### src/rtl/load_data_unit.sv
// Load result formatter: captures a load request beside the synchronous RAM read,
// then selects, extracts and extends the returning word. Define LOAD_MMIO_EN for the MMIO read path.
module load_data_unit (
  input  logic        clk,
  input  logic        rst,
  input  logic        req_valid,
  input  logic [2:0]  req_funct3,
  input  logic [31:0] req_addr,
  input  logic        stall,
  input  logic [31:0] dmem_dout,
  input  logic [31:0] bios_dout,
  input  logic [31:0] mmio_dout,
  output logic        load_valid,
  output logic [31:0] load_data,
  output logic        misaligned,
  output logic        region_err
);
  localparam logic [1:0] IDLE = 2'd0;
  localparam logic [1:0] RESP = 2'd1;
  localparam logic [1:0] HOLD = 2'd2;

  localparam logic [1:0] REG_DMEM = 2'd0;
  localparam logic [1:0] REG_BIOS = 2'd1;
`ifdef LOAD_MMIO_EN
  localparam logic [1:0] REG_MMIO = 2'd2;
`endif
  localparam logic [1:0] REG_NONE = 2'd3;

  logic [1:0]  r_state;
  logic [1:0]  w_state_next;
  logic [2:0]  r_funct3;
  logic [1:0]  r_off;
  logic [1:0]  r_region;
  logic        r_misaligned;
  logic [31:0] r_hold_data;
  logic        r_hold_mis;
  logic        r_hold_err;

  logic        w_accept;
  logic [1:0]  w_region;
  logic        w_misaligned;
  logic [31:0] w_word;
  logic [7:0]  w_byte;
  logic [15:0] w_half;
  logic [31:0] w_ext;
  logic [31:0] w_fmt_data;
  logic        w_fmt_err;
  logic        w_unused_addr;

  // Only the region nibble and the byte offset matter to the load formatter.
  assign w_unused_addr = ^req_addr[27:2];
`ifndef LOAD_MMIO_EN
  logic w_unused_mmio;
  assign w_unused_mmio = ^mmio_dout;
`endif

  assign w_accept = req_valid & ~stall;

  always_comb begin
    case (req_addr[31:28])
      4'b0001, 4'b0011: w_region = REG_DMEM;
      4'b0100:          w_region = REG_BIOS;
`ifdef LOAD_MMIO_EN
      4'b1000:          w_region = REG_MMIO;
`endif
      default:          w_region = REG_NONE;
    endcase
  end

  // Undefined funct3 encodings behave as LW, including the alignment rule.
  always_comb begin
    case (req_funct3)
      3'b000, 3'b100: w_misaligned = 1'b0;
      3'b001, 3'b101: w_misaligned = req_addr[0];
      default:        w_misaligned = |req_addr[1:0];
    endcase
  end

  always_comb begin
    case (r_region)
      REG_DMEM: w_word = dmem_dout;
      REG_BIOS: w_word = bios_dout;
`ifdef LOAD_MMIO_EN
      REG_MMIO: w_word = mmio_dout;
`endif
      default:  w_word = 32'd0;
    endcase
  end

  always_comb begin
    case (r_off)
      2'd0:    w_byte = w_word[7:0];
      2'd1:    w_byte = w_word[15:8];
      2'd2:    w_byte = w_word[23:16];
      default: w_byte = w_word[31:24];
    endcase
    w_half = r_off[1] ? w_word[31:16] : w_word[15:0];
    case (r_funct3)
      3'b000:  w_ext = {{24{w_byte[7]}}, w_byte};
      3'b100:  w_ext = {24'd0, w_byte};
      3'b001:  w_ext = {{16{w_half[15]}}, w_half};
      3'b101:  w_ext = {16'd0, w_half};
      default: w_ext = w_word;
    endcase
  end

  assign w_fmt_err  = ~r_misaligned & (r_region == REG_NONE);
  assign w_fmt_data = (r_misaligned | (r_region == REG_NONE)) ? 32'd0 : w_ext;

  always_comb begin
    load_valid = 1'b0;
    load_data  = 32'd0;
    misaligned = 1'b0;
    region_err = 1'b0;
    case (r_state)
      RESP: begin
        load_valid = 1'b1;
        load_data  = w_fmt_data;
        misaligned = r_misaligned;
        region_err = w_fmt_err;
      end
      HOLD: begin
        load_valid = 1'b1;
        load_data  = r_hold_data;
        misaligned = r_hold_mis;
        region_err = r_hold_err;
      end
      default: ;
    endcase
  end

  always_comb begin
    w_state_next = IDLE;
    case (r_state)
      IDLE:    w_state_next = w_accept ? RESP : IDLE;
      RESP:    w_state_next = stall ? HOLD : (req_valid ? RESP : IDLE);
      HOLD:    w_state_next = stall ? HOLD : (req_valid ? RESP : IDLE);
      default: w_state_next = IDLE;
    endcase
  end

  always_ff @(posedge clk) begin
    if (rst) begin
      r_state      <= IDLE;
      r_funct3     <= 3'd0;
      r_off        <= 2'd0;
      r_region     <= REG_DMEM;
      r_misaligned <= 1'b0;
      r_hold_data  <= 32'd0;
      r_hold_mis   <= 1'b0;
      r_hold_err   <= 1'b0;
    end else begin
      r_state <= w_state_next;
      if (w_accept) begin
        r_funct3     <= req_funct3;
        r_off        <= req_addr[1:0];
        r_region     <= w_region;
        r_misaligned <= w_misaligned;
      end
      // Freeze the live result on the first stalled cycle so RAM churn cannot leak out.
      if (r_state == RESP && stall) begin
        r_hold_data <= w_fmt_data;
        r_hold_mis  <= r_misaligned;
        r_hold_err  <= w_fmt_err;
      end
    end
  end
endmodule

### config.mk
export PLATFORM = asap7
export DESIGN_NAME = load_data_unit
export DESIGN_NICKNAME = d
export VERILOG_FILES = /design/src/rtl/load_data_unit.sv
export SDC_FILE = /design/constraint.sdc
export NUM_CORES = 1
export LEC_CHECK = 0
export ABC_AREA = 1
export BUFFER_PORTS_ARGS = -buffer_cell BUFx4_ASAP7_75t_R
export CORE_MARGIN = 2.5
export CORE_UTILIZATION = 25
export CORNER = TC
export CTS_CLUSTER_SIZE = 14
export DETAILED_ROUTE_END_ITERATION = 16
export GPL_TIMING_DRIVEN = 0
export MAX_ROUTING_LAYER = M5
export SLEW_MARGIN = 20
export SYNTH_ARGS = -nofsm -noshare
export SYNTH_HDL_FRONTEND = slang
export SYNTH_SLANG_ARGS = --single-unit
export TNS_END_PERCENT = 1
### constraint.sdc
# times in ps, capacitances in fF
create_clock -name clk -period 560 [get_ports clk]
set_clock_uncertainty 5 [all_clocks]
set_input_delay 56 -clock clk [delete_from_list [all_inputs] [get_ports clk]]
set_output_delay 56 -clock clk [all_outputs]
set_load 1 [all_outputs]
# Word-level counts from Yosys, hierarchy flattened
# Index checks and enable logic that the tools add are counted.
# word_totals
ff_bits,44
latch_bits,0
ram_bits,0
mem_bits_ro,0
inputBits,135
out_inout_bits,35
word_cells,54
memories,0
# op_classes
n_addsub,0
multipliers,0
n_div,0
order_cmp,0
eq_ne,15
n_shift,0
mux,15
bitwise_logic,5
reduce_logical,11
# op_table
cell,count
$pmux 32 s2,2
$pmux 32 s4,1
$mux 32,1
$pmux 8 s3,1
$mux 16,1
$eq 3x3->1 const B,4
$reduce_or 2->1,5
$pmux 2 s2,2
$eq 2x1->1 const B,3
$eq 2x2->1 const B,3
$eq 3x1->1 const B,2
$logic_not 2->1,3
$logic_not 3->1,2
$pmux 1 s2,3
$eq 4x1->1 const B,1
$eq 4x2->1 const B,1
$eq 4x3->1 const B,1
$mux 1,3
$and 1x1->1,2
$mux 2,1
$not 1->1,2
$logic_and 1x1->1,1
$or 1x1->1,1

# Depth between registers and ports, before layout
# Gate-level depths: netlist of the first run.
# logic_depth
depth_word,6
depth_mapped,11
depth_no_buf,9

# Worst setup path before layout of the first run
# No wires, ideal clock.
# synth_path
kind,register to output
startpoint,reg r_region[0]
endpoint,out load_data[21]
t_arrival_ps,261.3
required_ps,499.0
path_slack_ps,237.7
stages_incl_launch_ff,12
path_cell_list,DFFHQNx1 BUFx6f INVx5 NAND2x2 NOR2x1 NOR2x1 NOR2x1 OAI21x1 OAI21x1 BUFx6f OAI21x1 OAI21x1
# synth_between
elab_chain_cells,6
# synth_rtl
element,line,source
from (decl),33,logic [1:0] r_region;
from (signal assigned),157,r_region <= w_region;
$eq 2x1->1 / $logic_not 2->1 (equally long branches),80,case (r_region)
$pmux 32 s2,80,
$pmux 8 s3 / $mux 16 (equally long branches),"91, 97",
$pmux 32 s4,98,case (r_funct3)
$mux 32 (*),108,assign w_fmt_data = (r_misaligned | (r_region == REG_NONE)) ? 32'd0 : w_ext;
$pmux 32 s2 (*),115,case (r_state)
to (decl),14,"output logic [31:0] load_data,"
# Mark *: on every way between the ends. The rest lies on a longest branch, timed or not.

# Final worst setup path of the first run
# layout_path
startpoint,reg r_region[1]
endpoint,out load_data[3]
# Same word-level chain as after synthesis.

==> run summary, run 1 <==
The minimum clock period after layout was 446 ps. The required time of the critical path came out at 499 ps. After synthesis, the netlist uses 28 different library cells. The number of storage elements in the synthesis netlist works out to 44.

The area growth from synthesis to layout was 27.5%; the fmax was 2.24 GHz. Counting buffers and inverters, the worst setup path is 11 cells deep. Global-route wire length before repair: 2.59 mm.

Setup slack on the critical path of the routed design comes to 114 ps. The via count of the first global-routing pass was 4618; the synthesized netlist cell count was 483. The post-route netlist has 31.9% of its cells at a drive strength greater than 1. The core region area is 218 µm², and the number of vias per cell is 6.83. For the final global-route overflow total, the log shows 0. When the netlist entered floorplanning its net count stood at 618. The number of gates resized after CTS was 0.

After detailed routing, the total wire length is 1.76 mm. The path class of the tightest hold or removal check is in2reg. Once detail routing completed, the nets flagged for antenna violations numbered 0.

Entering global routing, the biggest net connects 16 pins. In this run the tool buffered the top-level ports with 110 buffer cells. Measured in cells, the most critical reg-to-reg path has a length of 10.

In the routed design, unresolved DRC markers number 0. The startpoint identified for the worst register-to-register timing path is r_off[1]. The number of detailed-routing iterations run before antenna repair was 4; the tightest slew margin relative to the limit was 68.1%.

The buffering stage count on the worst path with inverters included was 4; the average wire per cell in the routed design was 2.49 µm. Counting the fill cells in the layout gives 1063. In this run, the number of DRC markers left after iteration 0 of detailed routing was 76. The setup path with the least slack is of type reg2out.

The startpoint of the lowest-slack hold path is stall. Counting stages on the worst path, the most repeated cell is NOR2x1_ASAP7_75t_R. The tools report the number of clock sinks as 44. The post-detailed-placement half-perimeter wirelength was 1.54 mm; the initial core utilization was 25.9%.

Buffers added to address setup during post-CTS repair amount to 0. The ratio of final minimum period to clock period was 79.6%. The flow ran to the end, and the final reports show no timing, DRC or antenna violations. Setup repair after global routing left no endpoint under its margin.

The floorplan has 54 rows. The critical path goes through BUFx3 > INVx1 > NOR2x1 > BUFx3 > AOI22x1 > NOR2x1 > NOR2x1 > AOI21x1 > OAI21x1 > OAI21x1 > BUFx4. In this run the worst setup path begins at r_region[1].

For the number of buffers added by the clock tree synthesis step, the log shows 5. The largest voltage drop on the vdd net was 1.38 mV. In this run the clock root is driven by a BUFx4_ASAP7_75t_R.

Across the run, the number of max-cap violations was 0. TritonCTS built the clock tree. For the final setup TNS, the log shows 0 ps. For the all-layer global routing usage, the log shows 6.67%.

For the final count of pins violating max slew, the log shows 0. The delay of the slowest cell on the worst path is 53 ps, and the largest buffer count on any clock path is 2. Critical path startpoint category: a flop. The slowest cell on the critical path was DFFHQNx1_ASAP7_75t_R. The number of buffers inserted by hold repair at cts is 0.

The run gives 184 ps as the pre-CTS setup slack. The final count of hold timing violations is 0, and the leakage power figure is 0.0686 µW. Clock-pin slew was measured on the worst setup and hold paths at 27 ps.

The die covers 401 µm². CTS built an H-tree with a depth of 2. The maximum fanout along the worst path works out to 10.

Summing the sequential cell areas from Yosys gives 22.7% of the chip area. The vias after detailed routing is 4839, and the count of boundary I/O pins is 170. The post-synthesis average cell area was 0.117 µm². Cell area after synthesis: 56.5 µm². The clock reaches the later pin of the worst-skew pair after 59 ps. For the pin with the worst max-slew slack, the measured transition is 102 ps. After the last flow step, the layout net total stands at 735. The worst setup path is captured at a primary output. Setup violations remaining at the end of the flow were counted as 0.

The cell family with the largest share of critical-path delay is buffers and inverters. The die extent in x is 20.0 µm, and the arrival time of the worst setup path is 385 ps. The worst hold path passes through 2 cells.

The antenna cell count was 0. The congestion estimate from routability-driven global placement came to 0.602. The power per unit of standard cell area is 4020 mW/mm², and the Yosys warning count is 1. In this run the vertical extent of the chip is 20.0 µm.
worst paths after layout:
| check | end | slack, ps |
|---|---|---|
| worst max-delay path | load_data[3] | 114 |
| worst min-delay path | r_state[1] | 17 |
| worst max register to register | r_hold_data[24] | 253 |
| worst min register to register | r_hold_data[29] | 60 |
cells in the final DEF (no fill, tap or decap), types with 3 or more instances in the layout:
cell,netlist,routed
OAI22x1_ASAP7_75t_R,8,8
AOI21x1_ASAP7_75t_R,44,44
NAND3x1_ASAP7_75t_R,5,5
BUFx2_ASAP7_75t_R,24,24
OR2x2_ASAP7_75t_R,6,6
BUFx4f_ASAP7_75t_R,3,3
INVx1_ASAP7_75t_R,32,32
AND2x2_ASAP7_75t_R,5,5
AND3x1_ASAP7_75t_R,8,8
AOI22x1_ASAP7_75t_R,24,24
AO21x1_ASAP7_75t_R,40,40
OA21x2_ASAP7_75t_R,15,15
BUFx3_ASAP7_75t_R,5,5
OR3x1_ASAP7_75t_R,35,35
BUFx4_ASAP7_75t_R,0,115
OAI21x1_ASAP7_75t_R,72,72
BUFx6f_ASAP7_75t_R,5,5
NAND2x1_ASAP7_75t_R,18,18
AO22x1_ASAP7_75t_R,5,5
DFFHQNx1_ASAP7_75t_R,44,44
NOR2x1_ASAP7_75t_R,72,72
power by group:
part           internal [µW]  switching, µW
logic                   48.8           70.7
registers               97.4           2.12
clock network           36.0           34.8
total                    182            108
state kept, by name (all words and copies together) (netlist names):
signal and cells:
r_hold_data 32, r_funct3 3, r_off 2, r_region 2, r_state 2, r_hold_err 1
r_hold_mis 1, r_misaligned 1
cells in the mapped netlist:
| library cell | n | share of area (%) |
|---|---|---|
| BUFx5_ASAP7_75t_R | 1 | 0.21 |
| NOR2x2_ASAP7_75t_R | 2 | 0.52 |
| OA21x2_ASAP7_75t_R | 15 | 2.7 |
| BUFx4f_ASAP7_75t_R | 3 | 0.62 |
| NOR3x1_ASAP7_75t_R | 2 | 0.57 |
| NAND2x2_ASAP7_75t_R | 2 | 0.52 |
| OAI22x1_ASAP7_75t_R | 8 | 2.1 |
| BUFx3_ASAP7_75t_R | 5 | 0.77 |
| BUFx2_ASAP7_75t_R | 24 | 3.1 |
| NAND2x1_ASAP7_75t_R | 18 | 2.8 |
| INVx5_ASAP7_75t_R | 1 | 0.18 |
| NAND3x1_ASAP7_75t_R | 5 | 1.4 |
| NOR2x1_ASAP7_75t_R | 72 | 11 |
| OA211x2_ASAP7_75t_R | 2 | 0.41 |
| OAI21x1_ASAP7_75t_R | 72 | 15 |
| BUFx12f_ASAP7_75t_R | 1 | 0.46 |
| AO21x1_ASAP7_75t_R | 40 | 6.2 |
| AND2x2_ASAP7_75t_R | 5 | 0.77 |
| AOI22x1_ASAP7_75t_R | 24 | 6.2 |
| OR2x2_ASAP7_75t_R | 6 | 0.93 |
| OR3x1_ASAP7_75t_R | 35 | 5.4 |
| INVx2_ASAP7_75t_R | 2 | 0.21 |
| INVx1_ASAP7_75t_R | 32 | 2.5 |
| AND3x1_ASAP7_75t_R | 8 | 1.2 |
| AOI21x1_ASAP7_75t_R | 44 | 9.1 |
| DFFHQNx1_ASAP7_75t_R | 44 | 23 |
| BUFx6f_ASAP7_75t_R | 5 | 1.3 |
| AO22x1_ASAP7_75t_R | 5 | 1.2 |
kinds of logic (layout without fill, tap and decap cells):
group | Yosys count | after routing | share of synthesized area [%]
AO/OA/AOI/OAI | 210 | 210 | 42.7
flip-flops | 44 | 44 | 22.7
buffers and inverters | 74 | 192 | 9.31
AND/OR/NAND/NOR | 155 | 155 | 25.3
per-stage QoR:
| step | cell area, µm² | utilization (%) | hold WS, ps | instances | total power, µW |
|---|---|---|---|---|---|
| floorplan | 56.5 | - | 53.6 | 483 | 190 |
| global placement | 70.9 | 32.5 | 60.2 | 701 | 222 |
| detailed placement | 70.9 | 32.5 | 60.5 | 701 | 224 |
| CTS | 72.0 | 33.0 | 17.0 | 709 | 291 |
| global route | 72.0 | 33.0 | 15.9 | 709 | 299 |
| finish | 72.0 | 33.0 | 17.3 | 709 | 290 |
per-layer routing:
| layer | GRT usage [%] | wire (µm) |
|---|---|---|
| M2 | 11.2 | 697 |
| M3 | 9.71 | 803 |
| M4 | 2.12 | 156 |
| M5 | 1.98 | 106 |
| M6 | - | 0 |
| M7 | - | 0 |
worst register-to-register path: stages (launching register included):
cell	delay (ps)
DFFHQNx1_ASAP7_75t_R	57
BUFx6f_ASAP7_75t_R	25
INVx2_ASAP7_75t_R	20
NOR2x1_ASAP7_75t_R	21
OAI21x1_ASAP7_75t_R	16
NAND2x1_ASAP7_75t_R	19
NOR2x2_ASAP7_75t_R	18
OAI21x1_ASAP7_75t_R	44
BUFx6f_ASAP7_75t_R	38
OAI21x1_ASAP7_75t_R	18
AOI21x1_ASAP7_75t_R	15
final cells by class:
type                       count  area [µm²]  area share, %
buffer                        39        3.65           5.06
clock buffer                   6       0.948           1.32
clock inverter                 2       0.190          0.263
inverter                      35        1.62           2.25
tap                          108        3.15           4.37
multi-input combinational    365        38.4           53.3
sequential                    44        12.8           17.8
timing repair buffer         110        11.2           15.6
Power figures use the tool's default switching activity.
==> run 2, diff against run 1 <==
==> constraint.sdc (replaced) <==
# times in ps, capacitances in fF
create_clock -name clk -period 390 [get_ports clk]
set_clock_uncertainty 5 [all_clocks]
set_input_delay 39 -clock clk [delete_from_list [all_inputs] [get_ports clk]]
set_output_delay 39 -clock clk [all_outputs]
set_load 1 [all_outputs]
==> run summary, run 2 (same netlist as run 1, synthesis figures left out) <==
The final estimated routing congestion in global placement came out at 0.602 (unchanged). The run gives 16 (unchanged) as the maximum number of pins on one net before global-route repair. Traced cell by cell, the critical path runs through BUFx6f > INVx5 > NAND2x2 > NOR2x1 > OAI21x1 > NAND2x1 > NOR2x2 > OAI21x1 > BUFx6f > OAI21x1 > OAI21x1 > BUFx4. Number of fillers in the final layout: 1052 (-1.0%). The number of clock sinks is 44 (unchanged). The largest buffer count on any clock path came out at 2 (unchanged). The largest registers in the layout are r_hold_data x32, r_funct3 x3. The run gives 58 ps (about the same) as the insertion delay of the later-clocked pin in the worst-skew pair. The number of buffers added by the clock tree synthesis step was 5 (unchanged); the maximum fanout along the worst path was 10 (unchanged). The run gives 2.57 GHz as the fmax.

The post-route core utilization was 34.5% (+1.5 points). Number of maximum-capacitance violations: 0 (unchanged). The count of boundary I/O pins was 170 (unchanged). The cell row count is 54 (unchanged). The worst setup path is captured at a primary output.

The count of placed standard cells in the final layout, fillers left out was 731 (+3.1%). The setup violation total in the final timing report came out at 0 (unchanged). The post-detailed-placement half-perimeter wirelength came out at 1.54 mm (unchanged).

The logs give 0 (unchanged) for the antenna cell count and 218 µm² (unchanged) for the core region area. The logs give 6.85% (+0.18 points) for the all-layer global routing usage and 4711 (+2.0%) for the via count of the first global-routing pass. Cell family with the largest share of critical-path delay: buffers and inverters. Buffer type at the clock tree root: BUFx4_ASAP7_75t_R.

The tightest slew margin relative to the limit was 69.6% (+1.5 points); the final worst hold slack was 4.27 ps (-13.0 ps). The run gives 4 (unchanged) as the number of detailed-routing iterations run before antenna repair. The logs give 162 µm (+3.8%) for the M4 wire length and 4968 (+2.7%) for the vias after detailed routing. The run finished with clean final reports. Highest routed metal layer: M5. The minimum clock period after layout came out at 390 ps.

The start point of the critical path was r_region[0]. The power per unit of standard cell area is 5770 mW/mm² (+43%). The actual transition at the worst max-transition pin works out to 97.3 ps (-4.76 ps). The tools report the launching point of the worst reg2reg path as r_state[0]. The setup path with the least slack is of type reg2out.

The fraction of final layout cells with drive strength greater than 1 works out to 36.0% (+4.0 points). Layout net count: 757 (+3.0%). The number of design rule violations left after detail routing came out at 0 (unchanged). The tools report the global-route wire length before repair as 2.66 mm (+2.7%).

Dividing the final minimum period by the clock period gives 99.9%. For the residual antenna-violating net count after detailed routing, the log shows 0 (unchanged). The length of routed M3 wiring came out at 836 µm (+4.1%). DRC violation total after the first TritonRoute iteration: 66 (-13%). The number of input and output port buffers inserted is 110 (unchanged), and the total power is 434 µW (+50%). The flip-flop count of the largest register after layout was 32 (unchanged).

The buffering stage count on the worst path with inverters included was 4 (unchanged). The startpoint of the lowest-slack hold path is req_addr[1]. Leaving out fill and tap cells, the most frequent cell in the layout is BUFx4_ASAP7_75t_R.

The delay of the slowest cell on the worst path came out at 56 ps (+3 ps). The arrival time of the worst setup path came out at 346 ps (-39 ps). The run gives 0.0742 µW (+8.1%) as the leakage power figure. The number of vias per cell was 6.80 (-0.42%). Number of H-tree levels: 2 (unchanged). The run gives 0 (unchanged) as the final global-route overflow total.

Setup repair after global routing could not meet its margin everywhere. STA classifies the critical path startpoint as a flop. The average wire per cell in the routed design is 2.48 µm (-0.37%). For the overall die area, the log shows 401 µm² (unchanged). Wire length on M2: 705 µm (+1.1%). For the post-detailed-routing wire length, the log shows 1.81 mm (+2.7%). The area growth from synthesis to layout is 33.2%. The tools report the initial core utilization as 25.9% (unchanged).

Register containing the most flip-flops in the final layout: r_hold_data. TritonCTS built the clock tree. The largest individual stage delay along the critical path comes from the cell DFFHQNx1_ASAP7_75t_R.

The required time of the critical path is 346 ps (-153 ps), and the least setup slack across all paths after layout is 0.399 ps (-114 ps). The tools report the largest voltage drop on the vdd net as 1.99 mV (+44%). The top cell types in the final layout, fill and taps aside, are BUFx4_ASAP7_75t_R, OAI21x1_ASAP7_75t_R, NOR2x1_ASAP7_75t_R. The final count of hold timing violations is 0 (unchanged), and the die extent in x is 20.0 µm (unchanged). The tools report the final count of pins violating max slew as 0 (unchanged). The min-delay analysis places its worst path in the category in2reg. The number of cells in the design after placement was 701 (unchanged); the CTS clock-pin slew for the worst setup and hold paths was 27 ps (about the same).

The tools report the pre-CTS setup slack as 31.1 ps (-153 ps). The die height came out at 20.0 µm (unchanged). The most numerous cell type found on the critical path is OAI21x1_ASAP7_75t_R.
## run 2: final timing paths
| path | end | slack (ps) | cells past startpoint |
|---|---|---|---|
| worst max register to register | r_hold_data[5] | 83 | 7 |
| worst min-delay path | r_off[1] | 4 | 2 |
| worst max-delay path | load_data[25] | 0.4 | 12 |
| worst min register to register | r_hold_data[29] | 60 | 2 |
## run 2: area by class of cell
class | count | area, µm² | area share (%)
clock inverter | 2 | 0.190 | 0.252
buffer | 38 | 4.17 | 5.54
tap | 108 | 3.15 | 4.18
inverter | 35 | 1.75 | 2.32
sequential | 44 | 12.8 | 17.0
clock buffer | 6 | 0.948 | 1.26
multi-input combinational | 365 | 38.7 | 51.4
timing repair buffer | 133 | 13.6 | 18.0
## run 2: metal layers
layer | vias to the layer above | GRT usage, %
M5 | 0 | 1.97
M6 | 0 | -
M1 | 1951 | -
M4 | 82 | 2.24
M3 | 283 | 10.1
M2 | 2652 | 11.3
M7 | - | -
## run 2: where the power goes
group	internal, µW	total [µW]	switching, µW
logic	83.2	190	107
registers	140	143	2.94
clock network	51.7	101	49.7
## run 2: what timing repair did
action                                  in CTS  in global routing
endpoints found under the hold margin        1                  1
gates resized for setup                     30                 14
hold buffers                                 1                  1
endpoints found under the setup margin      32                 31
cloned                                       1                  0
pin swaps                                   14                 10
setup buffers                               16                  4
## run 2: stage by stage
| stage | area [µm²] | TNS (ps) |
|---|---|---|
| finish | 75.3 | 0 |
| global route | 75.3 | -283 |
| CTS | 74.6 | -24.6 |
| detailed placement | 70.9 | 0 |
| global placement | 70.9 | 0 |
| floorplan | 56.5 | 0 |
==> run 3, diff against run 2 <==
--- a/config.mk
+++ b/config.mk
@@ -7,6 +7,7 @@
 export LEC_CHECK = 0
 export ABC_AREA = 1
 export BUFFER_PORTS_ARGS = -buffer_cell BUFx4_ASAP7_75t_R
+export CAP_MARGIN = 5
 export CORE_MARGIN = 2.5
 export CORE_UTILIZATION = 25
 export CORNER = TC
==> constraint.sdc (replaced) <==
# times in ps, capacitances in fF
create_clock -name clk -period 390 [get_ports clk]
set_clock_uncertainty 5 [all_clocks]
set_input_delay 39 -clock clk [delete_from_list [all_inputs] [get_ports clk]]
set_output_delay 39 -clock clk [all_outputs]
set_load 0.5 [all_outputs]
==> run summary, run 3 (same netlist as run 1, synthesis figures left out) <==
The final count of pins violating max slew came out at 0 (unchanged). Average wire per cell in the routed design: 2.48 µm (+0.17%). The area occupied by multi-input gates came out at 38.7 µm² (unchanged). The final estimated routing congestion in global placement was 0.602 (unchanged). The logs give 54 (unchanged) for the cell row count and 23.4% (about the same) for the clock network power share. M4 wire length: 160 µm (-1.2%). Worst min-delay path class: in2reg. The critical path startpoint category is a flop.

Setup repair after global routing could not meet its margin everywhere. For the setup violation total in the final timing report, the log shows 0 (unchanged). Leakage power figure: 0.0741 µW (-0.13%). Overall die area: 401 µm² (unchanged).

The layout net count came out at 757 (unchanged). The number of fillers in the final layout came out at 1054 (+0.19%). The actual transition at the worst max-transition pin was 97.1 ps (-0.250 ps); the core region area was 218 µm² (unchanged). The residual antenna-violating net count after detailed routing was 0 (unchanged); the area growth from synthesis to layout was 33.1% (about the same).

The storage element area was 12.8 µm² (unchanged); the final worst hold slack was 4.22 ps (-0.0454 ps). The detailed router used layers up to and including M5. The arrival time of the worst setup path was 345 ps (about the same).

The library cell used most frequently in the layout, excluding fill and tap cells, is BUFx4_ASAP7_75t_R. The run gives 4 (unchanged) as the number of detailed-routing iterations run before antenna repair. The flip-flop count of the largest register after layout was 32 (unchanged); the insertion delay of the later-clocked pin in the worst-skew pair was 58 ps (about the same). Number of vias per cell: 6.75 (-0.74%).

The wire length on M2 was 710 µm (+0.71%). For the final count of hold timing violations, the log shows 0 (unchanged). In the layout the commonest cells are BUFx4_ASAP7_75t_R, OAI21x1_ASAP7_75t_R, NOR2x1_ASAP7_75t_R. The die height is 20.0 µm (unchanged).

The tightest slew margin relative to the limit is 69.7% (+0.078 points). The run gives 5 (unchanged) as the number of buffers added by the clock tree synthesis step. The final global-route overflow total was 0 (unchanged).

The required time of the critical path was 346 ps (about the same); the portion of total power attributed to combinational logic was 43.6% (about the same). For the post-detailed-placement half-perimeter wirelength, the log shows 1.54 mm (unchanged). Clock tree synthesis selected as its root buffer the cell BUFx4_ASAP7_75t_R.

Fmax: 2.57 GHz (+0.19%). The proportion of total power due to net switching works out to 36.6% (-0.079 points). Power per unit of standard cell area: 5760 mW/mm² (about the same).

The tools report the number of clock sinks as 44 (unchanged). The number of H-tree levels is 2 (unchanged). The DRC violation total after the first TritonRoute iteration is 63 (-4.5%), and the CTS clock-pin slew for the worst setup and hold paths is 27 ps (about the same).

The maximum fanout along the worst path was 10 (unchanged). All-layer global routing usage: 6.84% (about the same). Fraction of final layout cells with drive strength greater than 1: 36.0% (unchanged). The logs give 25.9% (unchanged) for the initial core utilization and 170 (unchanged) for the count of boundary I/O pins. For the antenna cell count, the log shows 0 (unchanged).

The minimum clock period after layout is 389 ps (-0.752 ps). For the via count of the first global-routing pass, the log shows 4719 (+0.17%). The startpoint-to-endpoint class of the critical path is reg2out. The total power came out at 434 µW (-0.14%). The register containing the most flip-flops in the final layout was r_hold_data. The maximum number of pins on one net before global-route repair is 16 (unchanged). The largest registers in the layout are r_hold_data x32, r_funct3 x3.

The largest buffer count on any clock path is 2 (unchanged). The logs give 834 µm (-0.24%) for the length of routed M3 wiring and 275 µW (about the same) for the cell-internal power. The number of input and output port buffers inserted was 110 (unchanged).

The run gives 2.66 mm (about the same) as the global-route wire length before repair. The number of maximum-capacitance violations was 0 (unchanged). The post-detailed-routing wire length is 1.82 mm (+0.17%).

The ratio of final minimum period to clock period was 99.7% (-0.19 points); the die extent in x was 20.0 µm (unchanged). The tools report the vias after detailed routing as 4931 (-0.74%). The worst setup path is captured at a primary output. TritonCTS built the clock tree. The number of design rule violations left after detail routing was 0 (unchanged). The logs give 1.99 mV (about the same) for the largest voltage drop on the vdd net and 159 µW (-0.36%) for the reported net switching power. The run finished with clean final reports. The sequential share of power is 33.0% (about the same).
-- run 3: cell count changes in the layout (fill, tap and decap cells not counted) --
cell / change
BUFx4f_ASAP7_75t_R: -3
BUFx4_ASAP7_75t_R: +3
-- run 3: stage by stage --
stage	TNS, ps	cells	worst slack [ps]	util (%)	cell area, µm²
final	0	731	1.15	34.5	75.2
after floorplan	0	483	86.5	-	56.5
after detailed placement	0	701	31.8	32.5	70.9
after global placement	0	701	35.6	32.5	70.9
after CTS	-20.7	726	-2.77	34.2	74.5
after global routing	-273	731	-13.6	34.5	75.2
-- run 3: layout make-up --
cell class,instances,area share (%)
inverters,35,2.33
clock buffers,6,1.26
repair buffers,133,18.0
plain buffers,38,5.54
clock inverters,2,0.252
flip-flops and latches,44,17.1
well taps,108,4.19
multi-input cells,365,51.4
-- run 3: power by group through the flow --
| stage | clock network (µW) | registers [µW] | logic [µW] |
|---|---|---|---|
| 4_1_cts | 102 | 143 | 187 |
| 3_3_place_gp | 0 | 149 | 170 |
| 5_1_grt | 106 | 143 | 198 |
| 2_1_floorplan | 0 | 148 | 124 |
| 3_5_place_dp | 0 | 149 | 172 |
| 6_report | 102 | 143 | 189 |
-- run 3: worst paths after layout --
check             cells after the start  slack [ps]             from         endpoint
setup / recovery                     12           1      r_region[0]    load_data[25]
hold / removal                        2           4      req_addr[1]         r_off[1]
setup reg to reg                      7          83       r_state[0]   r_hold_data[5]
hold reg to reg                       2          60  r_hold_data[29]  r_hold_data[29]
-- run 3: timing repair --
action | in CTS | in global routing
pin swaps | 14 | 11
hold buffers | 1 | 1
setup buffers | 16 | 4
endpoints found under the hold margin | 1 | 1
resized for setup | 28 | 13
setup endpoints to repair | 32 | 31
cloned | 1 | 0
-- run 3: worst max-delay path, stage by stage, from the launching register on --
cell                  delay [ps]
DFFHQNx1_ASAP7_75t_R          56
BUFx6f_ASAP7_75t_R            27
INVx5_ASAP7_75t_R             10
NAND2x2_ASAP7_75t_R           11
NOR2x1_ASAP7_75t_R            17
OAI21x1_ASAP7_75t_R           13
NAND2x1_ASAP7_75t_R           18
NOR2x2_ASAP7_75t_R            20
OAI21x1_ASAP7_75t_R           24
BUFx6f_ASAP7_75t_R            28
OAI21x1_ASAP7_75t_R           17
OAI21x1_ASAP7_75t_R           15
BUFx4_ASAP7_75t_R             27
-- run 3: metal layers --
layer	track usage, %	up-vias
M6	-	0
M4	2.24	86
M3	10.1	263
M5	2.03	0
M2	11.3	2631
M7	-	-
M1	-	1951
